--- config.mk ---
export PLATFORM = ihp-sg13g2
export DESIGN_NAME = pc_sequencer
export DESIGN_NICKNAME = d
export VERILOG_FILES = /design/src/rtl/pc_pkg.sv /design/src/rtl/pc_sequencer_ras.sv /design/src/rtl/pc_sequencer.sv
export SDC_FILE = /design/constraint.sdc
export NUM_CORES = 1
export LEC_CHECK = 0
export BUFFER_PORTS_ARGS = -buffer_cell sg13g2_buf_4
export CAP_MARGIN = 30
export CORE_MARGIN = 30
export CORE_UTILIZATION = 30
export DETAILED_ROUTE_END_ITERATION = 10
export GPL_TIMING_DRIVEN = 0
export SLEW_MARGIN = 40
export SYNTH_ARGS = -nofsm -noshare
export SYNTH_HDL_FRONTEND = slang
export SYNTH_SLANG_ARGS = --single-unit
--- constraint.sdc ---
create_clock -name clk -period 1.8 [get_ports clk]
set_input_delay 0.36 -clock clk [delete_from_list [all_inputs] [get_ports clk]]
set_output_delay 0.36 -clock clk [all_outputs]
set_load 0.1 [all_outputs]
--- src/rtl/pc_pkg.sv ---
// Shared types and helpers for the fetch-stage program counter sequencer.
package pc_pkg;

    localparam int PC_DEFAULT_XLEN = 32;
    localparam int PC_MAX_XLEN     = 64;

    typedef enum logic [2:0] {
        SEL_RESET,
        SEL_TRAP,
        SEL_TARGET,
        SEL_RAS,
        SEL_HOLD,
        SEL_SEQ
    } next_pc_sel_t;

    // Clears the low 'align' bits of an address; callers truncate back to XLEN.
    function automatic logic [PC_MAX_XLEN-1:0] align_addr(
        input logic [PC_MAX_XLEN-1:0] addr,
        input int unsigned            align
    );
        logic [PC_MAX_XLEN-1:0] mask;
        mask = ~((PC_MAX_XLEN'(1) << align) - PC_MAX_XLEN'(1));
        return addr & mask;
    endfunction

endpackage

--- src/rtl/pc_sequencer_ras.sv ---
// Circular return address stack: overwrites the oldest entry when full, ignores pops when empty.
module return_address_stack #(
    parameter int XLEN  = 32,
    parameter int DEPTH = 4
) (
    input  logic            clk,
    input  logic            rst,
    input  logic            push,
    input  logic [XLEN-1:0] pushData,
    input  logic            pop,
    output logic [XLEN-1:0] top,
    output logic            empty
);
    localparam int PW = $clog2(DEPTH);

    logic [XLEN-1:0] r_mem [DEPTH];
    logic [PW-1:0]   r_sp;
    logic [PW:0]     r_count;
    logic            w_do_pop;
    logic [PW-1:0]   w_sp_dec;

    assign w_sp_dec = r_sp - PW'(1);
    assign w_do_pop = pop && (r_count != '0);
    assign top      = r_mem[w_sp_dec];
    assign empty    = (r_count == '0);

    always_ff @(posedge clk) begin
        if (rst) begin
            r_sp    <= '0;
            r_count <= '0;
        end else begin
            case ({push, w_do_pop})
                2'b10: begin
                    r_sp <= r_sp + PW'(1);
                    if (r_count != (PW+1)'(DEPTH)) begin
                        r_count <= r_count + (PW+1)'(1);
                    end
                end
                2'b01: begin
                    r_sp    <= w_sp_dec;
                    r_count <= r_count - (PW+1)'(1);
                end
                default: ;
            endcase
        end
    end

    // Storage is not reset; simultaneous pop+push replaces the top in place.
    always_ff @(posedge clk) begin
        if (push) begin
            if (w_do_pop) begin
                r_mem[w_sp_dec] <= pushData;
            end else begin
                r_mem[r_sp] <= pushData;
            end
        end
    end

endmodule

--- src/rtl/pc_sequencer.sv ---
// Fetch-stage program counter with trap/branch/return redirect priority and alignment check.
// Optional return address stack prediction is enabled by defining PC_RAS_EN.
module pc_sequencer
    import pc_pkg::*;
#(
    parameter int              XLEN         = PC_DEFAULT_XLEN,
    parameter logic [XLEN-1:0] RESET_VECTOR = '0,
    parameter int              INSTR_BYTES  = 4,
    parameter int              RAS_DEPTH    = 4
) (
    input  logic            clk,
    input  logic            rst,
    input  logic            isStalled,
    input  logic            trapTaken,
    input  logic [XLEN-1:0] trapVector,
    input  logic            shouldGoToTarget,
    input  logic [XLEN-1:0] jumpTarget,
    input  logic            isCall,
    input  logic            isReturn,
    output logic [XLEN-1:0] pc,
    output logic            pcValid,
    output logic            redirected,
    output logic            misalignedTarget,
    output logic            rasEmpty
);
    localparam int unsigned     ALIGN = $clog2(INSTR_BYTES);
    localparam logic [XLEN-1:0] STEP  = XLEN'(INSTR_BYTES);

    next_pc_sel_t    w_sel;
    logic [XLEN-1:0] w_seq_pc;
    logic [XLEN-1:0] w_trap_al;
    logic [XLEN-1:0] w_target_al;
    logic [XLEN-1:0] w_ras_top;
    logic            w_ras_empty;
    logic            w_trap_mis;
    logic            w_target_mis;

    assign w_seq_pc     = pc + STEP;
    assign w_trap_al    = XLEN'(align_addr(PC_MAX_XLEN'(trapVector), ALIGN));
    assign w_target_al  = XLEN'(align_addr(PC_MAX_XLEN'(jumpTarget), ALIGN));
    assign w_trap_mis   = |trapVector[ALIGN-1:0];
    assign w_target_mis = |jumpTarget[ALIGN-1:0];
    assign rasEmpty     = w_ras_empty;

`ifdef PC_RAS_EN
    logic w_ras_push;
    logic w_ras_pop;

    // Push/pop track the instruction stream even when a trap or branch wins the mux.
    assign w_ras_push = isCall && !isStalled && !rst;
    assign w_ras_pop  = isReturn && !isStalled && !rst;

    return_address_stack #(
        .XLEN (XLEN),
        .DEPTH(RAS_DEPTH)
    ) u_ras (
        .clk     (clk),
        .rst     (rst),
        .push    (w_ras_push),
        .pushData(w_seq_pc),
        .pop     (w_ras_pop),
        .top     (w_ras_top),
        .empty   (w_ras_empty)
    );
`else
    logic w_unused_ras;
    assign w_unused_ras = ^{isCall, isReturn};
    assign w_ras_top    = '0;
    assign w_ras_empty  = 1'b1;
`endif

    always_comb begin
        w_sel = SEL_SEQ;
        if (rst) begin
            w_sel = SEL_RESET;
        end else if (trapTaken) begin
            w_sel = SEL_TRAP;
        end else if (shouldGoToTarget) begin
            w_sel = SEL_TARGET;
`ifdef PC_RAS_EN
        end else if (isReturn && !w_ras_empty && !isStalled) begin
            w_sel = SEL_RAS;
`endif
        end else if (isStalled) begin
            w_sel = SEL_HOLD;
        end
    end

    always_ff @(posedge clk) begin
        case (w_sel)
            SEL_RESET:  pc <= RESET_VECTOR;
            SEL_TRAP:   pc <= w_trap_al;
            SEL_TARGET: pc <= w_target_al;
            SEL_RAS:    pc <= w_ras_top;
            SEL_HOLD:   pc <= pc;
            default:    pc <= w_seq_pc;
        endcase
        pcValid          <= !rst;
        redirected       <= (w_sel == SEL_TRAP) || (w_sel == SEL_TARGET) || (w_sel == SEL_RAS);
        misalignedTarget <= ((w_sel == SEL_TRAP) && w_trap_mis) ||
                            ((w_sel == SEL_TARGET) && w_target_mis);
    end

endmodule

Yosys cells after proc, flatten, opt, wreduce, memory -nomap -nowiden
Index checks and enable logic that the tools add are counted.
W data, S select, Z words.
- flip-flop bits (word level): 35
- output and inout port bits: 36
- input bits: 71
- logic and storage cells: 24
- muxes and demuxes: 5
- reduce and logical (&&, ||, !) cells: 10
- eq/ne operators: 4
- $add $sub $neg: 1
- operators with widths (kind ; number):
    $pmux W32 S4 ; 1
    $add A32 B3 Y32 const B ; 1
    $mux W3 ; 3
    $eq A3 B2 Y1 const B ; 2
    $reduce_or A2 Y1 ; 3
    $eq A3 B1 Y1 const B ; 1
    $eq A3 B3 Y1 const B ; 1
    $logic_not A3 Y1 ; 1
    $logic_or A1 B1 Y1 ; 3
    $logic_and A1 B1 Y1 ; 2
    $logic_not A1 Y1 ; 1
    $mux W1 ; 1

Longest topological paths before layout
Gate-level depths: netlist of run 1.
- depth after elaboration: 7
- mapped depth: 8
- depth with buffers taken out: 5

Least setup slack after synthesis of run 1
OpenSTA, ideal clock, no wires.
- path kind: flip-flop to flip-flop
- start: register pc[10]
- end: register pc[31]
- setup time: 0.120 ns
- arrival: 1.521 ns
- path buffers: 1
- setup slack: 0.160 ns
- cell stages (with the launch flop): 7
- cell sequence: dfrbpq_1 > and4_1 > buf_8 > nand4_1 > nor3_2 > a21o_1 > and4_1
- cells in the longest elaborated chain, start to end: 2
- ends and longest elaborated chain (what ; RTL line ; RTL):
    from (decl) ; pc_sequencer.sv:20 ; output logic [XLEN-1:0] pc,
    from (signal assigned) ; pc_sequencer.sv:92 ; SEL_TRAP: pc <= w_trap_al;
    from (signal assigned) ; pc_sequencer.sv:93 ; SEL_TARGET: pc <= w_target_al;
    from (signal assigned) ; pc_sequencer.sv:94 ; SEL_RAS: pc <= w_ras_top;
    $add A32 B3 Y32 ; pc_sequencer.sv:38 ; assign w_seq_pc = pc + STEP;
    $pmux W32 S4 ; pc_sequencer.sv:90 ; case (w_sel)
No other way between the ends.
A chain may end at the register's enable or synchronous reset.

Final worst setup path of run 1
- start: input port rst
- end: register pc[6]
- cells in the longest elaborated chain, start to end: 4
- elaborated cells between the ends (all ways): 8
- classes of those cells: eq/ne (4); mux (2); reduce/logical (2)
- ends and longest elaborated chain (what ; RTL line ; RTL):
    from (decl) ; pc_sequencer.sv:12 ; input logic rst,
    $mux W3 * ; pc_sequencer.sv:74 ; if (rst) begin
    $eq A3 B2 Y1 or $logic_not A3 Y1 (tied branches) ; pc_sequencer.sv:90 ;
    $reduce_or A2 Y1 (no line) ; n/a ;
    $pmux W32 S4 ; pc_sequencer.sv:90 ;
Mark *: on every way between the ends. The rest lies on a longest branch, timed or not.

==> flow_metrics.tcl, run 1 <==
set metrics [dict create \
    synth.area.mux_share_pct 0 \
    area_growth_syn_to_layout_pct 46.7 \
    p_sw_share_pct 25.9 \
    layout-drive-gt1-share_pct 25.6 \
    worst_slack_ps 122 \
    end_kind "flip-flop" \
    antennaDiodeCount 0 \
    cts_buffers 9 \
    antenna_left 0 \
    outcome "finished clean" \
    grt_pass1_vias 2752 \
    vias 2663 \
    grt_overflow_total 0 \
    start_kind "input port" \
    tightestPinTransition_ps 371 \
    dieArea_sq_mm 0.0317 \
    dominantRegCellSynth "dfrbpq_1" \
    hold_viol_final 0 \
    rows 31 \
    cts_tree "done" \
    ys_warn_count 1 \
    crit_chain "buf_2 > buf_1 > nor3_2 > and2_1 > buf_2 > buf_1 > buf_2 > buf_1 > a21o_1 > a22oi_1" \
    gp_congestion 0.549 \
    ys_ff_latch 33 \
    final.setup_skew_ps 8.17 \
    vias_per_cell 5.74 \
    crit_buf_inv 6 \
    post-place-ws_ps -281 \
    layout_commonest_cell "buf_4" \
    grt_pass1_wl_um 20400 \
    fin_nets 530 \
    combPwrFrac_pct 21.8 \
    syn_inst 303 \
    vdd_drop_max_v 0.00907 \
    tap_cells 0 \
    core_area_sq_mm 0.0138 \
    cts_root_buffer "buf_4" \
    slew_violations 0 \
    cp_slowest_stage_delay_ps 240 \
    synth-seq-area-share_pct 38.7 \
    wl_per_cell_um 30.8 \
    setup_violations 0 \
    drv_fanout 0 \
    cp.arrival_ps 1770 \
    cts_buffer_depth 2 \
    final_util_pct 44.5 \
    power_density_mw_per_mm2 306 \
    antenna_found_initial 0 \
    ys_types 29 \
    rsz0062_at_grt "no" \
    syn_area_per_cell_sq_um 13.8 \
    cts.clk_slew.worst_paths_ps 40 \
    fin_crit_sh_pct 93.2 \
    die_h_um 178 \
    final_cell_mix "buf_4, a22oi_1, inv_1" \
    slowest_stage "nor3_2" \
    cp_max_fo 8 \
    internal_power_mw 1.39 \
    dr.pass1.iters 4 \
    timing.final.crit_period_ps 1680 \
    cp_top_family "buffers and inverters" \
    required_ps 1900 \
    io_pins 107 \
    synthSimpleGateAreaFrac_pct 24.8 \
    p_leak_nw 511 \
    grt_max_degree 9 \
    dpl_cell_area_sq_mm 0.00595 \
    postCtsSetupRepairBufs 0 \
    syn_area_sq_mm 0.00418 \
    crit_type "input port to flip-flop" \
    power_frac_seq_pct 56.9 \
    insertion_delay_ps 230 \
    final_cell_area_sq_mm 0.00613 \
    power_switching_mw 0.485 \
    htree_num_levels 3 \
    drt_iter0_markers 147 \
    synth_comb_area_leader "compound AO/OA/AOI/OAI gates" \
    cts_hold_buf 0 \
    synthXorXnorAreaFrac_pct 0.348 \
    cap_violations 0 \
    fmax_mhz 596 \
    relSlewSlack_pct 85.2 \
    synth_compound_area_share_pct 27.6 \
    die_w_um 178 \
    route.detailed.drc 0 \
    cts_sinks 33 \
    io_buffer_count 99 \
    p_total_mw 1.87 \
    floorplan.initialDensity_pct 30.3 \
    wirelength_um 14300 \
    gr-usage-all-layers_pct 5.97 \
    pwr-share-clk_pct 21.3 \
    hold_class "flip-flop to flip-flop" \
    place.detailed.hpwl_um 12000 \
]
[worst register-to-register path: cells and delay by family (launching register included)]
family                 cells  stage delay, ps
AND/OR/NAND/NOR            4             900
flip-flops                 1             240
AO/OA/AOI/OAI              1             140
buffers and inverters      1              90
[cells by family (layout without fill, tap and decap cells)]
| family | after synthesis | after routing |
|---|---|---|
| xor gates and xnor gates | 1 | 1 |
| DFF | 33 | 33 |
| AOI/OAI and AO/OA | 106 | 106 |
| other | 2 | 36 |
| buffers and inverters | 51 | 178 |
| and+or+nand+nor | 110 | 110 |
[stage by stage]
stage	cells	hold WS, ps	TNS (ps)
4_1_cts	464	313	0
6_report	464	322	0
3_5_place_dp	448	301	-3040
3_3_place_gp	436	299	0
5_1_grt	464	320	0
2_1_floorplan	337	488	0
[sequential cells by signal (all words and copies together) (netlist names)]
name	cells
misalignedTarget	1
pc	30
pcValid	1
redirected	1
[power groups by stage]
stage | clock (mW) | sequential [mW] | combinational (mW)
2_1_floorplan | 0 | 1.20 | 0.112
3_3_place_gp | 0 | 1.07 | 0.398
3_5_place_dp | 0 | 1.08 | 0.410
4_1_cts | 0.406 | 1.06 | 0.412
5_1_grt | 0.437 | 1.07 | 0.435
6_report | 0.399 | 1.06 | 0.408
[cell usage after synthesis (2+ instances only)]
library cell / number / area [sq um]
a22oi_1: 52 / 564
a221oi_1: 5 / 72.6
or2_1: 7 / 63.5
buf_2: 5 / 45.4
nor3_1: 4 / 36.3
nand3_1: 19 / 172
dfrbpq_1: 33 / 1620
nor3_2: 2 / 32.7
nor2_1: 11 / 79.8
a21oi_1: 5 / 45.4
inv_1: 28 / 152
nor4_1: 4 / 43.5
and4_1: 5 / 72.6
o21ai_1: 25 / 227
and3_1: 4 / 50.8
nand4_1: 10 / 109
nor2b_1: 8 / 72.6
a21o_1: 19 / 241
buf_1: 17 / 123
nand2_1: 23 / 167
and2_1: 6 / 54.4
nand2b_1: 4 / 36.3
[per-layer routing]
| metal | share of wire, % | global-route usage, % | vias up | wire length, um |
|---|---|---|---|---|
| Metal1 | - | - | 1422 | - |
| Metal2 | 51 | 14.4 | 1180 | 7230 |
| Metal3 | 47 | 9.93 | 61 | 6670 |
| Metal4 | 2.6 | 0.0142 | 0 | 370 |
| Metal5 | 0 | 0 | - | 0 |
[path summary, 6_finish.rpt]
path,slack [ps],cells after the start,endpoint,start
min reg2reg,320,2,pc[12],pc[12]
min,320,2,pc[12],pc[12]
max,120,10,pc[6],rst
max reg2reg,300,6,pc[25],pc[10]
[timing repair]
item | in CTS | in global routing
endpoints found under the setup margin | 7 | 4
resized for setup | 1 | 1
pin swaps | 0 | 0
[area by class of cell]
cell class	instances	area (sq um)
tie cells	36	261
multi-input cells	217	2210
inverters	28	152
flip-flops and latches	33	1620
fillers	878	7650
plain buffers	23	194
clock inverters	7	38.1
repair buffers	111	1520
clock buffers	9	131
Note: power is estimated with default switching activity, not from simulation.
==> inputs of run 2 (changes only) <==
--- a/config.mk
+++ b/config.mk
@@ -7,10 +7,13 @@
 export LEC_CHECK = 0
 export BUFFER_PORTS_ARGS = -buffer_cell sg13g2_buf_4
 export CAP_MARGIN = 30
+export CELL_PAD_IN_SITES_DETAIL_PLACEMENT = 0
+export CELL_PAD_IN_SITES_GLOBAL_PLACEMENT = 2
 export CORE_MARGIN = 30
-export CORE_UTILIZATION = 30
+export CORE_UTILIZATION = 29
 export DETAILED_ROUTE_END_ITERATION = 10
 export GPL_TIMING_DRIVEN = 0
+export PLACE_DENSITY_LB_ADDON = 0.1
 export SLEW_MARGIN = 40
 export SYNTH_ARGS = -nofsm -noshare
 export SYNTH_HDL_FRONTEND = slang
==> flow_metrics.tcl, run 2 (synthesis gave the netlist of run 1 again) <==
set metrics [dict create \
    final.setup_skew_ps 8.63 \
    final_cell_area_sq_mm 0.00615 \
    regToRegSetupSlack_ps 280 \
    fin_nets 533 \
    cts_root_buffer "buf_4" \
    final_util_pct 43.9 \
    tns_ps 0 \
    critPathCapture "pc[5]" \
    cts_sinks 33 \
    fillers 911 \
    io_buffer_count 99 \
    outcome "finished clean" \
    start_kind "input port" \
    metal3_length_um 6990 \
    wirelength_um 14800 \
    metal2_length_um 7680 \
    crit_chain "buf_2 > buf_1 > nor3_2 > and2_1 > buf_2 > buf_1 > buf_2 > buf_1 > a21o_1 > a22oi_1" \
    tightestPinTransition_ps 385 \
    dieArea_sq_mm 0.0324 \
    required_ps 1910 \
    wl_per_cell_um 31.8 \
    rows 31 \
    hold_viol_final 0 \
    final_cell_mix "buf_4, a22oi_1, inv_1" \
    htree_num_levels 3 \
    p_total_mw 1.88 \
    rr_worst_depth 7 \
    vias 2676 \
    grt_overflow_total 0 \
    tap_cells 0 \
    layout-drive-gt1-share_pct 25.7 \
    floorplan.initialDensity_pct 29.8 \
    cts_buffers 9 \
    cap_violations 0 \
    wl_metal4_um 146 \
    path_depth 10 \
    rsz0062_at_grt "no" \
    power_density_mw_per_mm2 305 \
    gr-usage-all-layers_pct 6.16 \
    grt_pass1_wl_um 21700 \
    cp_slowest_stage_delay_ps 210 \
    crit_type "input port to flip-flop" \
    antennaDiodeCount 0 \
    antenna_left 0 \
    cts.clk_slew.worst_paths_ps 40 \
    hold_class "input port to flip-flop" \
    drt_iter0_markers 113 \
    end_kind "flip-flop" \
    timing.final.crit_period_ps 1640 \
    relSlewSlack_pct 84.6 \
    cp_max_fo 8 \
    vias_per_cell 5.73 \
    setup_violations 0 \
    vdd_drop_max_v 0.00668 \
    largest_register "pc" \
    holdWs_ps 310 \
    worstSetupStartpoint "rst" \
    r2r_end "pc[16]" \
    p_leak_nw 520 \
    dr.pass1.iters 4 \
    fmax_mhz 609 \
    antenna_found_initial 0 \
    grt_max_degree 9 \
    cts_tree "done" \
    insertion_delay_ps 240 \
    area_growth_syn_to_layout_pct 47.2 \
    cp_top_family "buffers and inverters" \
    layout_commonest_cell "buf_4" \
    route.detailed.drc 0 \
    slew_violations 0 \
    dpl_cell_area_sq_mm 0.00595 \
    drv_fanout 0 \
    die_w_um 180 \
    place.detailed.hpwl_um 12100 \
    slowest_stage "buf_1" \
    die_h_um 180 \
    fin_crit_sh_pct 91.2 \
    reg2reg_from "pc[2]" \
    gp_congestion 0.549 \
    cts_hold_buf 0 \
    core_area_sq_mm 0.0140 \
    largest_reg_flops 30 \
    io_pins 107 \
    cts_buffer_depth 2 \
    cp.arrival_ps 1750 \
    grt_pass1_vias 2955 \
    crit_buf_inv 6 \
]
run 2: cell types whose count changed in the layout (fill, tap and decap cells not counted):
cell	delta
buf_1	+2
buf_2	+1
run 2: power by group:
| part | total, mW | internal (mW) | switching (mW) |
|---|---|---|---|
| Combinational | 0.409 | 0.156 | 0.253 |
| Sequential | 1.06 | 1.04 | 0.0279 |
| Clock | 0.405 | 0.195 | 0.209 |
run 2: timing repair:
| item | CTS | global route |
|---|---|---|
| pin swaps | 0 | 1 |
| setup endpoints to repair | 8 | 8 |
| setup buffers | 0 | 3 |
| gates resized for setup | 1 | 2 |
| endpoints found under the hold margin | 0 | 0 |
run 2: cell type report:
type	count	area (sq um)	area share, %
sequential	33	1620	26.3
timing repair buffer	114	1550	25.2
clock inverter	7	38.1	0.620
clock buffer	9	131	2.12
tie	36	261	4.25
inverter	28	152	2.48
multi-input combinational	217	2210	35.9
buffer	23	194	3.16
run 2: worst min-delay path by stage:
stage,startpoint,to,slack (ps),cells after the start
final,trapVector[21],pc[21],310,3
after global routing,trapVector[24],pc[24],290,3
after CTS,trapVector[21],pc[21],300,3
after detailed placement,pc[4],pc[4],310,2
after global placement,pc[4],pc[4],300,2
after floorplan,trapVector[29],pc[29],490,2
run 2: layer usage:
layer   global-route usage, %  part of all wire (%)  up-vias
Metal1                      -                     -     1427
Metal2                   14.5                    52     1207
Metal3                   10.5                    47       40
Metal4                 0.0670                  0.98        2
Metal5                      0                  0.10        -
run 2: stage by stage:
| step | cells | worst slack (ps) |
|---|---|---|
| detailed placement | 448 | -384 |
| global placement | 436 | 74.6 |
| global route | 467 | 63.0 |
| CTS | 464 | 54.6 |
| finish | 467 | 159 |
| floorplan | 337 | 160 |
run 2: worst reg2reg max path, stage by stage (launching register included):
cell	delay [ps]
dfrbpq_1	250
and4_1	180
buf_1	150
and3_1	150
buf_1	180
nand4_1	250
o21ai_1	150
a22oi_1	90
==> inputs of run 3 (changes only) <==
--- a/config.mk
+++ b/config.mk
@@ -14,6 +14,7 @@
 export DETAILED_ROUTE_END_ITERATION = 10
 export GPL_TIMING_DRIVEN = 0
 export PLACE_DENSITY_LB_ADDON = 0.1
+export SETUP_SLACK_MARGIN = 0.2
 export SLEW_MARGIN = 40
 export SYNTH_ARGS = -nofsm -noshare
 export SYNTH_HDL_FRONTEND = slang
==> flow_metrics.tcl, run 3 (synthesis gave the netlist of run 1 again) <==
set metrics [dict create \
    holdWs_ps 316 \
    reg2reg_from "pc[2]" \
    tightestPinTransition_ps 322 \
    rows 31 \
    r2r_end "pc[17]" \
    rsz0062_at_grt "no" \
    p_total_mw 1.88 \
    regToRegSetupSlack_ps 340 \
    cap_violations 0 \
    grt_pass1_wl_um 21800 \
    path_common_cell "buf_2" \
    cts_root_buffer "buf_4" \
    crit_chain "buf_2 > buf_1 > nor2b_1 > nor2b_1 > buf_2 > buf_2 > buf_2 > a22oi_1 > a22oi_1 > and3_1" \
    largest_register "pc" \
    rr_worst_depth 6 \
    die_w_um 180 \
    drt_iter0_markers 176 \
    die_h_um 180 \
    hold_depth 2 \
    final.setup_skew_ps 4.07 \
    fin_crit_sh_pct 83.5 \
    grt_overflow_total 0 \
    relSlewSlack_pct 87.1 \
    area_growth_syn_to_layout_pct 48.6 \
    path_depth 10 \
    dr.pass1.iters 5 \
    fmax_mhz 665 \
    power_density_mw_per_mm2 303 \
    slew_violations 0 \
    wirelength_um 14800 \
    vias 2687 \
    hold_class "flip-flop to flip-flop" \
    cts_buffer_depth 2 \
    cts_sinks 33 \
    cts_buffers 9 \
    htree_num_levels 3 \
    route.detailed.drc 0 \
    antennaDiodeCount 0 \
    layout_commonest_cell "buf_4" \
    min_from "pc[12]" \
    layout-drive-gt1-share_pct 29.2 \
    insertion_delay_ps 230 \
    cp_top_family "buffers and inverters" \
    cp_max_fo 8 \
    setup_violations 0 \
    crit_type "input port to flip-flop" \
    antenna_left 0 \
    core_area_sq_mm 0.0140 \
    p_leak_nw 519 \
    end_kind "flip-flop" \
    fin_nets 535 \
    wl_per_cell_um 31.5 \
    final_cell_mix "buf_4, a22oi_1, inv_1" \
    gp_congestion 0.549 \
    grt_pass1_vias 2924 \
    required_ps 1910 \
    cp_slowest_stage_delay_ps 160 \
    dieArea_sq_mm 0.0324 \
    tap_cells 0 \
    tns_ps 0 \
    drv_fanout 0 \
    grt_max_degree 9 \
    hold_viol_final 0 \
    antenna_found_initial 0 \
    start_kind "input port" \
    cts.clk_slew.worst_paths_ps 40 \
    crit_buf_inv 5 \
    largest_reg_flops 30 \
    vias_per_cell 5.73 \
    outcome "finished clean" \
    hold_path_end "pc[12]" \
    floorplan.initialDensity_pct 29.8 \
    cts_tree "done" \
    gr-usage-all-layers_pct 6.11 \
    io_buffer_count 99 \
    cp.arrival_ps 1620 \
    slowest_stage "buf_2" \
    io_pins 107 \
    vdd_drop_max_v 0.00372 \
    timing.final.crit_period_ps 1500 \
    place.detailed.hpwl_um 12100 \
]
[run 3: cell type report]
type	count	area, sq um
clock buffer	9	131
tie	36	261
multi-input combinational	217	2210
fill	902	7800
buffer	23	196
sequential	33	1630
timing repair buffer	116	1590
clock inverter	7	38.1
inverter	28	152
[run 3: per-layer routing]
metal,track usage [%],wire [um],up-vias
Metal1,-,-,1430
Metal2,14.5,7520,1211
Metal3,10.4,6940,46
Metal4,0,338,0
Metal5,0,0,-
[run 3: report_power, final]
group          internal (mW)  total (mW)  switching, mW
sequential              1.04        1.07         0.0283
clock                  0.195       0.405          0.210
combinational          0.158       0.411          0.253
[run 3: what timing repair did]
action / CTS / global route
pin swaps: 1 / 1
endpoints found under the hold margin: 0 / 0
endpoints found under the setup margin: 19 / 16
resized for setup: 5 / 8
hold buffers: 0 / 0
setup buffers: 1 / 4
[run 3: through the flow]
step / cell area (sq um) / cells / setup WS, ps / utilization [%]
finish: 6210 / 469 / 297 / 44.3
global route: 6210 / 469 / 202 / 44.3
CTS: 6150 / 465 / 207 / 43.9
detailed placement: 5960 / 448 / -422 / 42.5
global placement: 5870 / 436 / 73.7 / 41.9
floorplan: 4430 / 337 / 213 / -
[run 3: worst reg2reg max path, stage by stage (launching register included)]
cell and delay (ps):
dfrbpq_1 260, and4_1 180, buf_1 170, nand4_1 310, or4_1 230, a21o_1 120, a22oi_1 70
[run 3: worst max-delay path by stage]
stage / startpoint / end / slack, ps
after detailed placement: rst / pc[5] / -420
after CTS: rst / pc[20] / 210
after global placement: trapTaken / pc[26] / 70
after global routing: rst / pc[20] / 200
final: rst / pc[20] / 300
after floorplan: pc[16] / pc[31] / 210
